This run uses the IHP SG13G2 PDK with a modified .lib file. The gates' delay, capacitance and power values were changed, so the results differ from those of the original IHP SG13G2. The other PDK files (.lef, .gds, wire RC) are unchanged.

$ cat src/rtl/time_counter.sv
// ---------------------------------------------------------------------------
// time_counter
//
// Wall-clock time keeper with an hour:min:sec counter, a four-mode setting
// state machine (RUN, SET_HOUR, SET_MIN, SET_SEC) and an optional alarm
// comparator.
//
// Optional feature macro: TIME_COUNTER_ALARM_EN
//   defined   -> alarm comparator compiled in, alarm_hit pulses on match
//   undefined -> alarm inputs ignored, alarm_hit is constant 0
//
// Parameters
//   TICKS_PER_SEC  clk cycles per second (>= 2)
//   HOUR_MOD       hour modulus, hours count 0..HOUR_MOD-1 (<= 64)
//
// Ports
//   clk         system clock, rising edge
//   rst_n       synchronous active-low reset
//   mode_btn    one-cycle pulse, advances RUN->SET_HOUR->SET_MIN->SET_SEC->RUN
//   inc_btn     one-cycle pulse, increments the selected field in SET modes
//   alarm_on    alarm enable
//   alarm_hour  alarm hour compare value
//   alarm_min   alarm minute compare value
//   sec/min/hour  registered binary time
//   sel_field   current mode (0 RUN, 1 SET_HOUR, 2 SET_MIN, 3 SET_SEC)
//   sec_tick    one-cycle pulse with each counted second
//   day_wrap    one-cycle pulse when counting rolls over to 00:00:00
//   alarm_hit   one-cycle pulse, coincident with the matching time value
// ---------------------------------------------------------------------------
module time_counter #(
    parameter int TICKS_PER_SEC = 50000000,
    parameter int HOUR_MOD      = 24
) (
    input  logic       clk,
    input  logic       rst_n,
    input  logic       mode_btn,
    input  logic       inc_btn,
    input  logic       alarm_on,
    input  logic [5:0] alarm_hour,
    input  logic [5:0] alarm_min,
    output logic [5:0] sec,
    output logic [5:0] min,
    output logic [5:0] hour,
    output logic [1:0] sel_field,
    output logic       sec_tick,
    output logic       day_wrap,
    output logic       alarm_hit
);

    localparam int            PW         = $clog2(TICKS_PER_SEC);
    localparam logic [PW-1:0] PRESC_LAST = PW'(TICKS_PER_SEC - 1);
    localparam logic [5:0]    HOUR_LAST  = 6'(HOUR_MOD - 1);

    typedef enum logic [1:0] {
        ST_RUN      = 2'd0,
        ST_SET_HOUR = 2'd1,
        ST_SET_MIN  = 2'd2,
        ST_SET_SEC  = 2'd3
    } state_t;

    state_t        state_q, state_d;
    logic [PW-1:0] presc_q, presc_d;
    logic [5:0]    sec_q, sec_d;
    logic [5:0]    min_q, min_d;
    logic [5:0]    hour_q, hour_d;
    logic          sec_tick_q, sec_tick_d;
    logic          day_wrap_q, day_wrap_d;
    logic          alarm_hit_q, alarm_hit_d;
    logic          count_en;

    // A second is counted only while running and the prescaler is terminal.
    // This is evaluated on the current state, so a mode_btn arriving in the
    // same cycle still lets the final increment land.
    assign count_en = (state_q == ST_RUN) && (presc_q == PRESC_LAST);

    always_comb begin
        state_d    = state_q;
        presc_d    = presc_q;
        sec_d      = sec_q;
        min_d      = min_q;
        hour_d     = hour_q;
        sec_tick_d = 1'b0;
        day_wrap_d = 1'b0;

        if (mode_btn) begin
            case (state_q)
                ST_RUN:      state_d = ST_SET_HOUR;
                ST_SET_HOUR: state_d = ST_SET_MIN;
                ST_SET_MIN:  state_d = ST_SET_SEC;
                default:     state_d = ST_RUN;
            endcase
        end

        if (state_q == ST_RUN) begin
            if (count_en) begin
                presc_d    = '0;
                sec_tick_d = 1'b1;
                if (sec_q == 6'd59) begin
                    sec_d = 6'd0;
                    if (min_q == 6'd59) begin
                        min_d = 6'd0;
                        if (hour_q == HOUR_LAST) begin
                            hour_d     = 6'd0;
                            day_wrap_d = 1'b1;
                        end else begin
                            hour_d = hour_q + 6'd1;
                        end
                    end else begin
                        min_d = min_q + 6'd1;
                    end
                end else begin
                    sec_d = sec_q + 6'd1;
                end
            end else begin
                presc_d = presc_q + 1'b1;
            end
            // Leaving RUN: park the prescaler so the next RUN entry starts
            // a full second from zero.
            if (mode_btn) begin
                presc_d = '0;
            end
        end else begin
            presc_d = '0;
            // mode_btn has priority over inc_btn; fields wrap independently.
            if (inc_btn && !mode_btn) begin
                case (state_q)
                    ST_SET_HOUR: hour_d = (hour_q == HOUR_LAST) ? 6'd0 : hour_q + 6'd1;
                    ST_SET_MIN:  min_d  = (min_q  == 6'd59)     ? 6'd0 : min_q  + 6'd1;
                    default:     sec_d  = (sec_q  == 6'd59)     ? 6'd0 : sec_q  + 6'd1;
                endcase
            end
        end
    end

`ifdef TIME_COUNTER_ALARM_EN
    logic alarm_in_range;
    // Out-of-range compare values are rejected explicitly so they can never
    // alias onto a reachable time.
    assign alarm_in_range = ({1'b0, alarm_hour} < 7'(HOUR_MOD)) && (alarm_min <= 6'd59);
    // Compare against the next time so the pulse lines up with the new value.
    assign alarm_hit_d = count_en && alarm_on && alarm_in_range &&
                         (sec_d == 6'd0) && (min_d == alarm_min) && (hour_d == alarm_hour);
`else
    logic unused_alarm;
    assign unused_alarm = ^{alarm_on, alarm_hour, alarm_min};
    assign alarm_hit_d  = 1'b0;
`endif

    always_ff @(posedge clk) begin
        if (!rst_n) begin
            state_q     <= ST_RUN;
            presc_q     <= '0;
            sec_q       <= 6'd0;
            min_q       <= 6'd0;
            hour_q      <= 6'd0;
            sec_tick_q  <= 1'b0;
            day_wrap_q  <= 1'b0;
            alarm_hit_q <= 1'b0;
        end else begin
            state_q     <= state_d;
            presc_q     <= presc_d;
            sec_q       <= sec_d;
            min_q       <= min_d;
            hour_q      <= hour_d;
            sec_tick_q  <= sec_tick_d;
            day_wrap_q  <= day_wrap_d;
            alarm_hit_q <= alarm_hit_d;
        end
    end

    assign sec       = sec_q;
    assign min       = min_q;
    assign hour      = hour_q;
    assign sel_field = state_q;
    assign sec_tick  = sec_tick_q;
    assign day_wrap  = day_wrap_q;
    assign alarm_hit = alarm_hit_q;

endmodule

$ cat config.mk
export PLATFORM = ihp-sg13g2
export DESIGN_NAME = time_counter
export DESIGN_NICKNAME = d
export VERILOG_FILES = /design/src/rtl/time_counter.sv
export SDC_FILE = /design/constraint.sdc
export NUM_CORES = 1
export LEC_CHECK = 0
export BUFFER_PORTS_ARGS = -buffer_cell sg13g2_buf_1
export CORE_MARGIN = 17
export CORE_UTILIZATION = 30
export DETAILED_ROUTE_END_ITERATION = 10
export GPL_TIMING_DRIVEN = 0
export LIB_FILES = /design/modified/sg13g2_stdcell_typ_1p20V_25C.lib
export PLACE_DENSITY_LB_ADDON = 0.05
export REMOVE_ABC_BUFFERS = 1
export SYNTH_ARGS = -nofsm -noshare
export SYNTH_HDL_FRONTEND = slang
export SYNTH_SLANG_ARGS = --single-unit
$ cat constraint.sdc
create_clock -name clk -period 2.5 [get_ports clk]
set_input_delay 0.25 -clock clk [delete_from_list [all_inputs] [get_ports clk]]
set_output_delay 0.25 -clock clk [all_outputs]
set_load 0.01 [all_outputs]
$ cat ihp-sg13g2_excerpts/config.mk
# Some lines of ihp-sg13g2/config.mk
# The design's config.mk overrides what is set with ?=.
export DONT_USE_CELLS += \
sg13g2_lgcp_1 \
sg13g2_sighold \
sg13g2_slgcp_1 \
sg13g2_dfrbp_2
export MIN_ROUTING_LAYER    ?= Metal2
export MAX_ROUTING_LAYER    ?= Metal5
$ cat ihp-sg13g2_excerpts/tech.lef
# Some lines of ihp-sg13g2/lef/sg13g2_tech.lef
LAYER Metal2
  TYPE ROUTING ;
  DIRECTION VERTICAL ;
  PITCH 0.48 ;
  WIDTH 0.20 ;
END Metal2
LAYER Metal3
  TYPE ROUTING ;
  DIRECTION HORIZONTAL ;
  PITCH 0.42 ;
  WIDTH 0.20 ;
END Metal3
LAYER Metal4
  TYPE ROUTING ;
  DIRECTION VERTICAL ;
  PITCH 0.48 ;
  WIDTH 0.20 ;
END Metal4
LAYER Metal5
  TYPE ROUTING ;
  DIRECTION HORIZONTAL ;
  PITCH 0.42 ;
  WIDTH 0.20 ;
END Metal5
# Some lines of ihp-sg13g2/lef/sg13g2_stdcell.lef
SITE CoreSite
  CLASS CORE ;
  SIZE 0.48 BY 3.78 ;
END CoreSite
$ cat ihp-sg13g2_excerpts/setRC.tcl
# Some lines of ihp-sg13g2/setRC.tcl
# Resistance in kohm and capacitance in pF, per um of wire. Final timing uses extracted values instead.
set_layer_rc -layer Metal2 -resistance 2.53519E-03 -capacitance 1.69121E-04
set_layer_rc -layer Metal3 -resistance 1.54329E-03 -capacitance 1.82832E-04
set_layer_rc -layer Metal4 -resistance 6.31424E-04 -capacitance 1.66454E-04
set_layer_rc -layer Metal5 -resistance 6.84051E-04 -capacitance 8.57431E-05
set_wire_rc -signal -resistance 2.07259E-03 -capacitance 1.73072E-04
set_wire_rc -clock -resistance 2.48603E-03 -capacitance 1.44812E-04
$ cat ihp-sg13g2_excerpts/modified/cells.lib
/* modified .lib: these are not the original PDK's values */
/* Excerpt of the modified library that the flow read. It holds, for a selection of cell families,
   the type with the most instances after synthesis. It also covers part of the worst setup path
   after synthesis. Delay tables are given for some arcs of that path, cut to the rows and columns
   near its slews and loads. Where several tables fit an arc's edges, the slowest sets its delay;
   tables that set no delay on this path are left out. Further tables are examples, with their first
   few index points only. Other cells, attributes and tables are omitted. */
/* /design/modified/sg13g2_stdcell_typ_1p20V_25C.lib (modified) */
library (sg13g2_stdcell_typ_1p20V_25C) {
  delay_model : table_lookup;
  capacitive_load_unit (1,pf);
  leakage_power_unit : "1pW";
  time_unit : "1ns";
  voltage_unit : "1V";
  nom_voltage : 1.2;
  power_lut_template (POWER_7x7ds1) {
    variable_1 : input_transition_time;
    variable_2 : total_output_net_capacitance;
  }
  lu_table_template (TIMING_DELAY_7x7ds1) {
    variable_1 : input_net_transition;
    variable_2 : total_output_net_capacitance;
  }
  power_lut_template (passive_POWER_7x1ds1) {
    variable_1 : input_transition_time;
  }
  cell (sg13g2_a21o_1) {
    area : 12.7008;
    pin (X) {
      direction : "output";
      function : "((A1*A2)+B1)";
      timing () {
        related_pin : "A2";
        timing_sense : positive_unate;
        timing_type : combinational;
        when : "!B1";
        cell_fall (TIMING_DELAY_7x7ds1) {
          index_1 ("0.174, 0.3294, 0.6408");
          index_2 ("0.001, 0.0234, 0.039");
          values ( \
            "0.273324, 0.391719, 0.456538", \
            "0.331098, 0.454915, 0.520474", \
            "0.40846, 0.545153, 0.611957" \
          );
        }
      }
    }
    pin (A1) {
      direction : "input";
      capacitance : 0.00255453;
      rise_capacitance : 0.00254738;
      fall_capacitance : 0.00256168;
    }
    pin (A2) {
      direction : "input";
      capacitance : 0.0026389;
      rise_capacitance : 0.00268031;
      fall_capacitance : 0.00259748;
    }
    pin (B1) {
      direction : "input";
      capacitance : 0.00247373;
      rise_capacitance : 0.0025342;
      fall_capacitance : 0.00241327;
    }
  }
  cell (sg13g2_a21oi_1) {
    area : 9.072;
    cell_leakage_power : 48.0803;
    pin (Y) {
      direction : "output";
      function : "!((A1*A2)+B1)";
    }
    pin (A1) {
      direction : "input";
      capacitance : 0.00283308;
      rise_capacitance : 0.00280676;
      fall_capacitance : 0.0028594;
    }
    pin (A2) {
      direction : "input";
      capacitance : 0.00286652;
      rise_capacitance : 0.00291007;
      fall_capacitance : 0.00282297;
    }
    pin (B1) {
      direction : "input";
      capacitance : 0.00270559;
      rise_capacitance : 0.00277187;
      fall_capacitance : 0.00263932;
    }
  }
  cell (sg13g2_and2_1) {
    area : 9.072;
    cell_leakage_power : 100.455;
    pin (X) {
      direction : "output";
      function : "(A*B)";
      timing () {
        related_pin : "A";
        timing_sense : positive_unate;
        timing_type : combinational;
        cell_rise (TIMING_DELAY_7x7ds1) {
          index_1 ("0.0186, 0.0966");
          index_2 ("0.001, 0.0234, 0.039");
          values ( \
            "0.0742532, 0.151292, 0.200239", \
            "0.110306, 0.188434, 0.237297" \
          );
        }
      }
    }
    pin (A) {
      direction : "input";
      capacitance : 0.00256799;
      rise_capacitance : 0.00256981;
      fall_capacitance : 0.00256615;
    }
    pin (B) {
      direction : "input";
      capacitance : 0.00256148;
      rise_capacitance : 0.00261539;
      fall_capacitance : 0.00250757;
    }
  }
  cell (sg13g2_buf_1) {
    area : 7.2576;
    cell_leakage_power : 88.2536;
    pin (X) {
      direction : "output";
      function : "A";
      timing () {
        related_pin : "A";
        timing_sense : positive_unate;
        timing_type : combinational;
        cell_rise (TIMING_DELAY_7x7ds1) {
          index_1 ("0.0186, 0.0966, 0.174");
          index_2 ("0.001, 0.0234, 0.039");
          values ( \
            "0.0839945, 0.194882, 0.268526", \
            "0.140227, 0.252195, 0.325959", \
            "0.175402, 0.288617, 0.36224" \
          );
        }
      }
    }
    pin (A) {
      direction : "input";
      capacitance : 0.00205968;
      rise_capacitance : 0.00208638;
      fall_capacitance : 0.00203299;
    }
  }
  cell (sg13g2_dfrbpq_1) {
    area : 48.9888;
    cell_leakage_power : 270.573;
    pin (Q) {
      direction : "output";
      function : "IQ";
      timing () {
        related_pin : "CLK";
        timing_sense : non_unate;
        timing_type : rising_edge;
        cell_rise (TIMING_DELAY_7x7ds1) {
          index_1 ("0.0186, 0.0966");
          index_2 ("0.001, 0.0234, 0.039");
          values ( \
            "0.17038, 0.241496, 0.28871", \
            "0.211332, 0.283075, 0.330416" \
          );
        }
      }
    }
    pin (CLK) {
      direction : "input";
      capacitance : 0.00249271;
      rise_capacitance : 0.00267242;
      fall_capacitance : 0.00228306;
      internal_power () {
        rise_power (passive_POWER_7x1ds1) {
          index_1 ("0.0186, 0.0966, 0.174");
          values ( \
            "0.0121515, 0.0117266, 0.0117556" \
          );
        }
      }
    }
    pin (D) {
      direction : "input";
      capacitance : 0.00127766;
      rise_capacitance : 0.00126858;
      fall_capacitance : 0.00128675;
    }
    pin (RESET_B) {
      direction : "input";
      capacitance : 0.00457799;
      rise_capacitance : 0.00458693;
      fall_capacitance : 0.00457054;
    }
    ff (IQ,IQN) {
      clear : "RESET_B'";
      clocked_on : "CLK";
      next_state : "D";
    }
  }
  cell (sg13g2_inv_1) {
    area : 5.4432;
    cell_leakage_power : 46.6224;
    pin (Y) {
      direction : "output";
      function : "!(A)";
      timing () {
        related_pin : "A";
        timing_sense : negative_unate;
        timing_type : combinational;
        cell_rise (TIMING_DELAY_7x7ds1) {
          index_1 ("0.0186, 0.0966, 0.174");
          index_2 ("0.001, 0.0234, 0.039");
          values ( \
            "0.0259115, 0.10697, 0.161453", \
            "0.0501901, 0.160498, 0.217151", \
            "0.0623187, 0.202898, 0.266159" \
          );
        }
      }
    }
    pin (A) {
      direction : "input";
      capacitance : 0.00255203;
      rise_capacitance : 0.00259809;
      fall_capacitance : 0.00250598;
    }
  }
  cell (sg13g2_mux2_1) {
    area : 18.144;
    cell_leakage_power : 108.389;
    pin (X) {
      direction : "output";
      function : "(!S*A0)+(S*A1)";
      timing () {
        related_pin : "A0";
        timing_sense : positive_unate;
        timing_type : combinational;
        cell_rise (TIMING_DELAY_7x7ds1) {
          index_1 ("0.0186, 0.0966, 0.174");
          index_2 ("0.001, 0.0234, 0.039");
          values ( \
            "0.10809, 0.204709, 0.265441", \
            "0.156678, 0.253753, 0.314617", \
            "0.189742, 0.288039, 0.349098" \
          );
        }
      }
    }
    pin (A0) {
      direction : "input";
      capacitance : 0.00247469;
      rise_capacitance : 0.00251248;
      fall_capacitance : 0.00243689;
    }
    pin (A1) {
      direction : "input";
      capacitance : 0.0025673;
      rise_capacitance : 0.00260494;
      fall_capacitance : 0.00252966;
    }
    pin (S) {
      direction : "input";
      capacitance : 0.00449478;
      rise_capacitance : 0.00453597;
      fall_capacitance : 0.00445359;
    }
  }
  cell (sg13g2_nand3_1) {
    area : 9.072;
    cell_leakage_power : 37.4895;
    pin (Y) {
      direction : "output";
      function : "!(A*B*C)";
    }
    pin (A) {
      direction : "input";
      capacitance : 0.0024766;
      rise_capacitance : 0.00250754;
      fall_capacitance : 0.00244567;
    }
    pin (B) {
      direction : "input";
      capacitance : 0.00258816;
      rise_capacitance : 0.00267882;
      fall_capacitance : 0.0024975;
    }
    pin (C) {
      direction : "input";
      capacitance : 0.00256209;
      rise_capacitance : 0.00266621;
      fall_capacitance : 0.00245796;
    }
  }
  cell (sg13g2_nand4_1) {
    area : 10.8864;
    pin (Y) {
      direction : "output";
      function : "!(A*B*C*D)";
      timing () {
        related_pin : "D";
        timing_sense : negative_unate;
        timing_type : combinational;
        cell_fall (TIMING_DELAY_7x7ds1) {
          index_1 ("0.0966, 0.174, 0.3294");
          index_2 ("0.001, 0.0234, 0.039");
          values ( \
            "0.134905, 0.359581, 0.51199", \
            "0.15686, 0.388661, 0.541736", \
            "0.189088, 0.438979, 0.595903" \
          );
        }
      }
    }
    pin (A) {
      direction : "input";
      capacitance : 0.00246909;
      rise_capacitance : 0.00249612;
      fall_capacitance : 0.00244204;
    }
    pin (B) {
      direction : "input";
      capacitance : 0.00258889;
      rise_capacitance : 0.002672;
      fall_capacitance : 0.00250577;
    }
    pin (C) {
      direction : "input";
      capacitance : 0.002605;
      rise_capacitance : 0.00269904;
      fall_capacitance : 0.00251096;
    }
    pin (D) {
      direction : "input";
      capacitance : 0.00257943;
      rise_capacitance : 0.00268429;
      fall_capacitance : 0.00247458;
    }
  }
  cell (sg13g2_nor2_1) {
    area : 7.2576;
    cell_leakage_power : 39.8033;
    pin (Y) {
      direction : "output";
      function : "!(A+B)";
      internal_power () {
        related_pin : "B";
        rise_power (POWER_7x7ds1) {
          index_1 ("0.0186, 0.0966");
          index_2 ("0.001, 0.0234, 0.039");
          values ( \
            "0.00210409, 0.00249764, 0.0025", \
            "0.00202551, 0.00225905, 0.0022925" \
          );
        }
      }
    }
    pin (A) {
      direction : "input";
      capacitance : 0.00291905;
      rise_capacitance : 0.00289169;
      fall_capacitance : 0.00294641;
    }
    pin (B) {
      direction : "input";
      capacitance : 0.0028023;
      rise_capacitance : 0.00287306;
      fall_capacitance : 0.00273153;
    }
  }
  cell (sg13g2_nor4_2) {
    area : 21.7728;
    pin (Y) {
      direction : "output";
      function : "!(A+B+C+D)";
      timing () {
        related_pin : "C";
        timing_sense : negative_unate;
        timing_type : combinational;
        cell_rise (TIMING_DELAY_7x7ds1) {
          index_1 ("0.174, 0.3294, 0.6408");
          index_2 ("0.001, 0.0468");
          values ( \
            "0.192688, 0.612868", \
            "0.226243, 0.685213", \
            "0.270684, 0.816165" \
          );
        }
      }
    }
    pin (A) {
      direction : "input";
      capacitance : 0.00552852;
      rise_capacitance : 0.00546466;
      fall_capacitance : 0.00559238;
    }
    pin (B) {
      direction : "input";
      capacitance : 0.00548847;
      rise_capacitance : 0.00547182;
      fall_capacitance : 0.00550512;
    }
    pin (C) {
      direction : "input";
      capacitance : 0.00544518;
      rise_capacitance : 0.00547214;
      fall_capacitance : 0.00541821;
    }
    pin (D) {
      direction : "input";
      capacitance : 0.00531261;
      rise_capacitance : 0.00548993;
      fall_capacitance : 0.00513529;
    }
  }
  cell (sg13g2_o21ai_1) {
    area : 9.072;
    cell_leakage_power : 60.7872;
    pin (Y) {
      direction : "output";
      function : "!((A1+A2)*B1)";
      timing () {
        related_pin : "A1";
        timing_sense : negative_unate;
        timing_type : combinational;
        cell_rise (TIMING_DELAY_7x7ds1) {
          index_1 ("0.0186, 0.0966");
          index_2 ("0.001, 0.0234");
          values ( \
            "0.0695152, 0.232572", \
            "0.0991622, 0.266273" \
          );
        }
      }
    }
    pin (A1) {
      direction : "input";
      capacitance : 0.00364127;
      rise_capacitance : 0.00374131;
      fall_capacitance : 0.00354123;
    }
    pin (A2) {
      direction : "input";
      capacitance : 0.00360785;
      rise_capacitance : 0.00380974;
      fall_capacitance : 0.00340595;
    }
    pin (B1) {
      direction : "input";
      capacitance : 0.0034664;
      rise_capacitance : 0.00356359;
      fall_capacitance : 0.00336921;
    }
  }
  cell (sg13g2_or4_1) {
    area : 14.5152;
    cell_leakage_power : 75.7065;
    pin (X) {
      direction : "output";
      function : "(A+B+C+D)";
      timing () {
        related_pin : "D";
        timing_sense : positive_unate;
        timing_type : combinational;
        cell_fall (TIMING_DELAY_7x7ds1) {
          index_1 ("0.0186, 0.0966, 0.174");
          index_2 ("0.001, 0.0234");
          values ( \
            "0.160417, 0.25928", \
            "0.189897, 0.289163", \
            "0.217225, 0.316946" \
          );
        }
      }
    }
    pin (A) {
      direction : "input";
      capacitance : 0.00217379;
      rise_capacitance : 0.00218486;
      fall_capacitance : 0.00216273;
    }
    pin (B) {
      direction : "input";
      capacitance : 0.00209761;
      rise_capacitance : 0.00212709;
      fall_capacitance : 0.00206813;
    }
    pin (C) {
      direction : "input";
      capacitance : 0.00207009;
      rise_capacitance : 0.00211291;
      fall_capacitance : 0.00202727;
    }
    pin (D) {
      direction : "input";
      capacitance : 0.00200112;
      rise_capacitance : 0.00208872;
      fall_capacitance : 0.00191353;
    }
  }
  cell (sg13g2_tiehi) {
    area : 7.2576;
    cell_leakage_power : 33.6783;
    pin (L_HI) {
      direction : "output";
      function : "1";
    }
  }
  cell (sg13g2_xnor2_1) {
    area : 14.5152;
    cell_leakage_power : 87.6452;
    pin (Y) {
      direction : "output";
      function : "!(A^B)";
      timing () {
        related_pin : "A";
        timing_sense : non_unate;
        timing_type : combinational;
        cell_rise (TIMING_DELAY_7x7ds1) {
          index_1 ("0.0186, 0.0966, 0.174");
          index_2 ("0.001, 0.0234");
          values ( \
            "0.0658193, 0.225562", \
            "0.0991447, 0.264485", \
            "0.119847, 0.298104" \
          );
        }
      }
      internal_power () {
        related_pin : "B";
        rise_power (POWER_7x7ds1) {
          index_1 ("0.0186, 0.0966, 0.174");
          index_2 ("0.001, 0.0234, 0.039");
          values ( \
            "0.0120115, 0.0119616, 0.0116891", \
            "0.0115024, 0.0117404, 0.0116826", \
            "0.0115108, 0.0117615, 0.0116784" \
          );
        }
      }
    }
    pin (A) {
      direction : "input";
      capacitance : 0.00545314;
      rise_capacitance : 0.00548533;
      fall_capacitance : 0.00542094;
    }
    pin (B) {
      direction : "input";
      capacitance : 0.00493566;
      rise_capacitance : 0.00495632;
      fall_capacitance : 0.004915;
    }
  }
}
# results with the modified .lib
* Use of the excerpt's cells after synthesis
** Cells by type
- dfrbpq_1 :: count 48, total area 2351.5 µm²
- nor2_1 :: count 39, total area 283.0 µm²
- nand3_1 :: count 19, total area 172.4 µm²
- o21ai_1 :: count 16, total area 145.2 µm²
- xnor2_1 :: count 15, total area 217.7 µm²
- inv_1 :: count 13, total area 70.8 µm²
- a21oi_1 :: count 11, total area 99.8 µm²
- nand4_1 :: count 10, total area 108.9 µm²
- and2_1 :: count 9, total area 81.6 µm²
- or4_1 :: count 6, total area 87.1 µm²
- buf_1 :: count 5, total area 36.3 µm²
- a21o_1 :: count 3, total area 38.1 µm²
- nor4_2 :: count 2, total area 43.5 µm²
- mux2_1 :: count 1, total area 18.1 µm²
- tiehi :: count 1, total area 7.3 µm²
- types not in the excerpt (16) :: count 77, total area 845.5 µm²
- total :: count 275, total area 4606.7 µm²

* Worst setup path after synthesis, arc by arc
Ideal clock, no wire load.
** Launch
- Path type :: flip-flop to flip-flop
- Launch clock arrival :: 0.0000 ns
** Arcs
- dfrbpq_1 :: pins CLK to Q, transitions rise to rise, slew at the input 0.0000 ns, output load 0.0162 pF, arc delay 0.2087 ns, arrival at the output 0.2087 ns
- nand4_1 :: pins B to Y, transitions rise to fall, slew at the input 0.0822 ns, output load 0.0183 pF, arc delay 0.2893 ns, arrival at the output 0.4980 ns
- nor4_2 :: pins C to Y, transitions fall to rise, slew at the input 0.2882 ns, output load 0.0079 pF, arc delay 0.2854 ns, arrival at the output 0.7834 ns
- nand4_1 :: pins D to Y, transitions rise to fall, slew at the input 0.2307 ns, output load 0.0137 pF, arc delay 0.3034 ns, arrival at the output 1.0868 ns
- a21o_1 :: pins A2 to X, transitions fall to fall, slew at the input 0.2406 ns, output load 0.0097 pF, arc delay 0.3449 ns, arrival at the output 1.4317 ns
- or4_1 :: pins D to X, transitions fall to fall, slew at the input 0.0892 ns, output load 0.0056 pF, arc delay 0.2076 ns, arrival at the output 1.6393 ns
- a21oi_2 :: pins A2 to Y, transitions fall to rise, slew at the input 0.0576 ns, output load 0.0013 pF, arc delay 0.1167 ns, arrival at the output 1.7560 ns
** At the end point
- Data arrival time :: 1.7560 ns
- Required time :: 2.3436 ns
- Slack :: 0.5876 ns

# results with the modified .lib
==> run summary <==
die area = 24900 um2
CTS tree = done
vias in the first global route = 2092
run status = completed
initial antenna violation count = 0
post-synthesis sequential area ratio = 51.0%
Inserted Clock Buffers = 9
Hold Crit Start = mode_btn
Worst setup SP type = flip-flop
RSZ-0062 raised after global routing = no
share of layout cells above drive strength 1 = 5.25%
Slew Limit Fails = 0
GP Congestion = 0.436
Yosys top cell area share = 51.0%
CTS clk-pin slew, worst paths = 0.08 ns
max_slew headroom = 79.2%
H-tree levels = 3
Worst Skew = 0.00722 ns
CP Capture Type = flip-flop
Fmax = 0.450 GHz
top-count cell post-synth = dfrbpq_1
CTS Buffer Depth = 2
width of the die = 158 um
Fillers = 999
fin crit period = 2.22 ns
Mapped Cells = 275
Routed Antenna Nets = 0
n_diodes = 0
Detailed Route Iter0 Violations = 81
Final period util = 88.8%
WL final = 7.68 mm
Post-synth top cells = dfrbpq_1 (48), nor2_1 (39), nand2_1 (19), nand3_1 (19), o21ai_1 (16)
final number of hold-violating endpoints = 0
clock sinks = 48
crit-path max FO = 8
overall power = 1.50 mW
later-pin clock latency in the skew report = 0.44 ns
crit path from = presc_q[7]
post-synthesis compound-gate area fraction = 8.27%
initial core utilization = 30.9%
placed instance count = 349
Setup CP Type = reg2reg
slew of the pin with the lowest slew margin = 0.521 ns
vias = 2018
grt ovf = 0
Yosys Warn Count = 1
area delta synth->final = 15.2%
FP Rows = 32
DP HPWL = 5.76 mm
worst r2r src = presc_q[7]
Tot GR Track Use = 4.57%
XOR/XNOR share of the synthesized area = 9.45%
simple-gate share of the synthesized area = 27.8%
Pleak = 351 nW
multiplexer share of the synthesized area = 0.394%
ys flop type = dfrbpq_1
area of the core region = 14900 um2
CP required = 2.81 ns
Synth area leader = dfrbpq_1
Hold Crit Class = in2reg
Avg Cell Area, Syn = 16.8 um2
endpoints failing setup = 0
combinational family with the most area after synthesis = simple AND/OR/NAND/NOR gates
Die Y = 158 um
pins over their fanout limit = 0
post-synth cell types = 31
clock tree root buffer cell = buf_4
Max-cap violations = 0
Post-route DRC = 0
first-pass GRT wire length = 12.6 mm
net count reported at finish = 381
Max IR drop VDD = 3.24 mV
largest net degree at the start of global routing = 9
Avg WL per Cell = 21.2 um
I/O pin total = 40
data arrival time of the critical path = 2.53 ns
Synth Register Bits = 48
synthesized cell area = 4610 um2
PD cells = 283 nW/um2
drt via density = 5.57
dominant cells by area after synthesis = dfrbpq_1 (51%), nor2_1 (6.1%), xnor2_1 (4.7%), xor2_1 (4.7%), nand3_1 (3.7%)
post-route insts no fill = 362
DRT Pass-1 Iters = 4
Final TNS setup = 0 ns
worst hold slack = 0.172 ns
tap cells = 0
IO buf count = 25
==> kinds of logic (layout without fill, tap and decap cells) <==
group | count (synthesis) | count (layout)
compound gates | 37 | 37
other cells | 2 | 49
buf+inv | 20 | 60
simple gates | 137 | 137
mux | 1 | 1
flops | 48 | 48
xor+xnor | 30 | 30
==> placed cells by master, fill, tap and decap left out, drive strengths merged <==
| master | count |
|---|---|
| dfrbpq | 48 |
| tiehi | 48 |
| buf | 47 |
| nor2 | 39 |
| nand3 | 19 |
| nand2 | 19 |
| o21ai | 16 |
| xnor2 | 15 |
| xor2 | 15 |
| a21oi | 15 |
| inv | 13 |
| nand4 | 10 |
| and2 | 9 |
| nor3 | 6 |
| or4 | 6 |
| nor4 | 6 |
| and4 | 5 |
| and3 | 5 |
| nor2b | 4 |
| nand2b | 4 |
| or3 | 4 |
| a21o | 4 |
| a22oi | 1 |
| or2 | 1 |
| a221oi | 1 |
| mux2 | 1 |
| tielo | 1 |
==> flip-flops by register name (all words and copies together), names as in the netlist <==
| name | count |
|---|---|
| day_wrap | 1 |
| presc_q | 26 |
| hour | 6 |
| sel_field | 2 |
| min | 6 |
| sec | 6 |
| sec_tick | 1 |
==> report_power, final <==
part,total (mW),switching [mW],internal (mW)
Combinational,0.0486,0.0319,0.0167
Clock,0.312,0.165,0.147
Sequential,1.14,0.00580,1.14
==> worst max-delay path, cell delays in order, from the launching register on <==
cell and delay [ns]:
dfrbpq_1 0.26, nor4_1 0.37, nand4_1 0.37, or4_1 0.30
o21ai_1 0.10, buf_1 0.28, buf_2 0.32, nor2_1 0.10
==> area by class of cell <==
type                            instances  area [um2]  share of cell area (%)
Multi-Input combinational cell        205        2120                    39.9
Inverter                               13        70.8                    1.33
Tie cell                               49         356                    6.70
Sequential cell                        48        2350                    44.3
Timing Repair Buffer                   38         281                    5.30
Clock buffer                            9         131                    2.46
==> metrics by stage <==
stage / utilization [%] / setup slack [ns] / area [um2]
floorplan: - / 0.556 / 4890
global placement: 34.0 / -0.256 / 5070
detailed placement: 34.4 / 0.0803 / 5140
CTS: 35.3 / 0.0544 / 5270
global route: 35.6 / 0.0219 / 5310
finish: 35.6 / 0.280 / 5310
==> timing repair <==
| item | in CTS | in global routing |
|---|---|---|
| hold buffers | 0 | 0 |
| setup buffers | 0 | 4 |
| setup endpoints to repair | 0 | 22 |
| resized for setup | 0 | 2 |
==> routing by layer <==
| layer | up-vias | wire length (um) | part of all wire (%) | track usage [%] |
|---|---|---|---|---|
| Metal1 | 1113 | - | - | - |
| Metal2 | 885 | 4080 | 53 | 11.7 |
| Metal3 | 20 | 3400 | 44 | 7.08 |
| Metal4 | 0 | 205 | 2.7 | 0 |
| Metal5 | - | 0 | 0 | 0 |
==> path summary, 6_finish.rpt <==
kind / cells after the start / endpoint / slack (ns)
max reg2reg: 7 / presc_q[12] / 0.28
min: 3 / sel_field[0] / 0.17
min reg2reg: 2 / presc_q[11] / 0.38
max: 7 / presc_q[12] / 0.28
(Power assumes the default switching activity.)
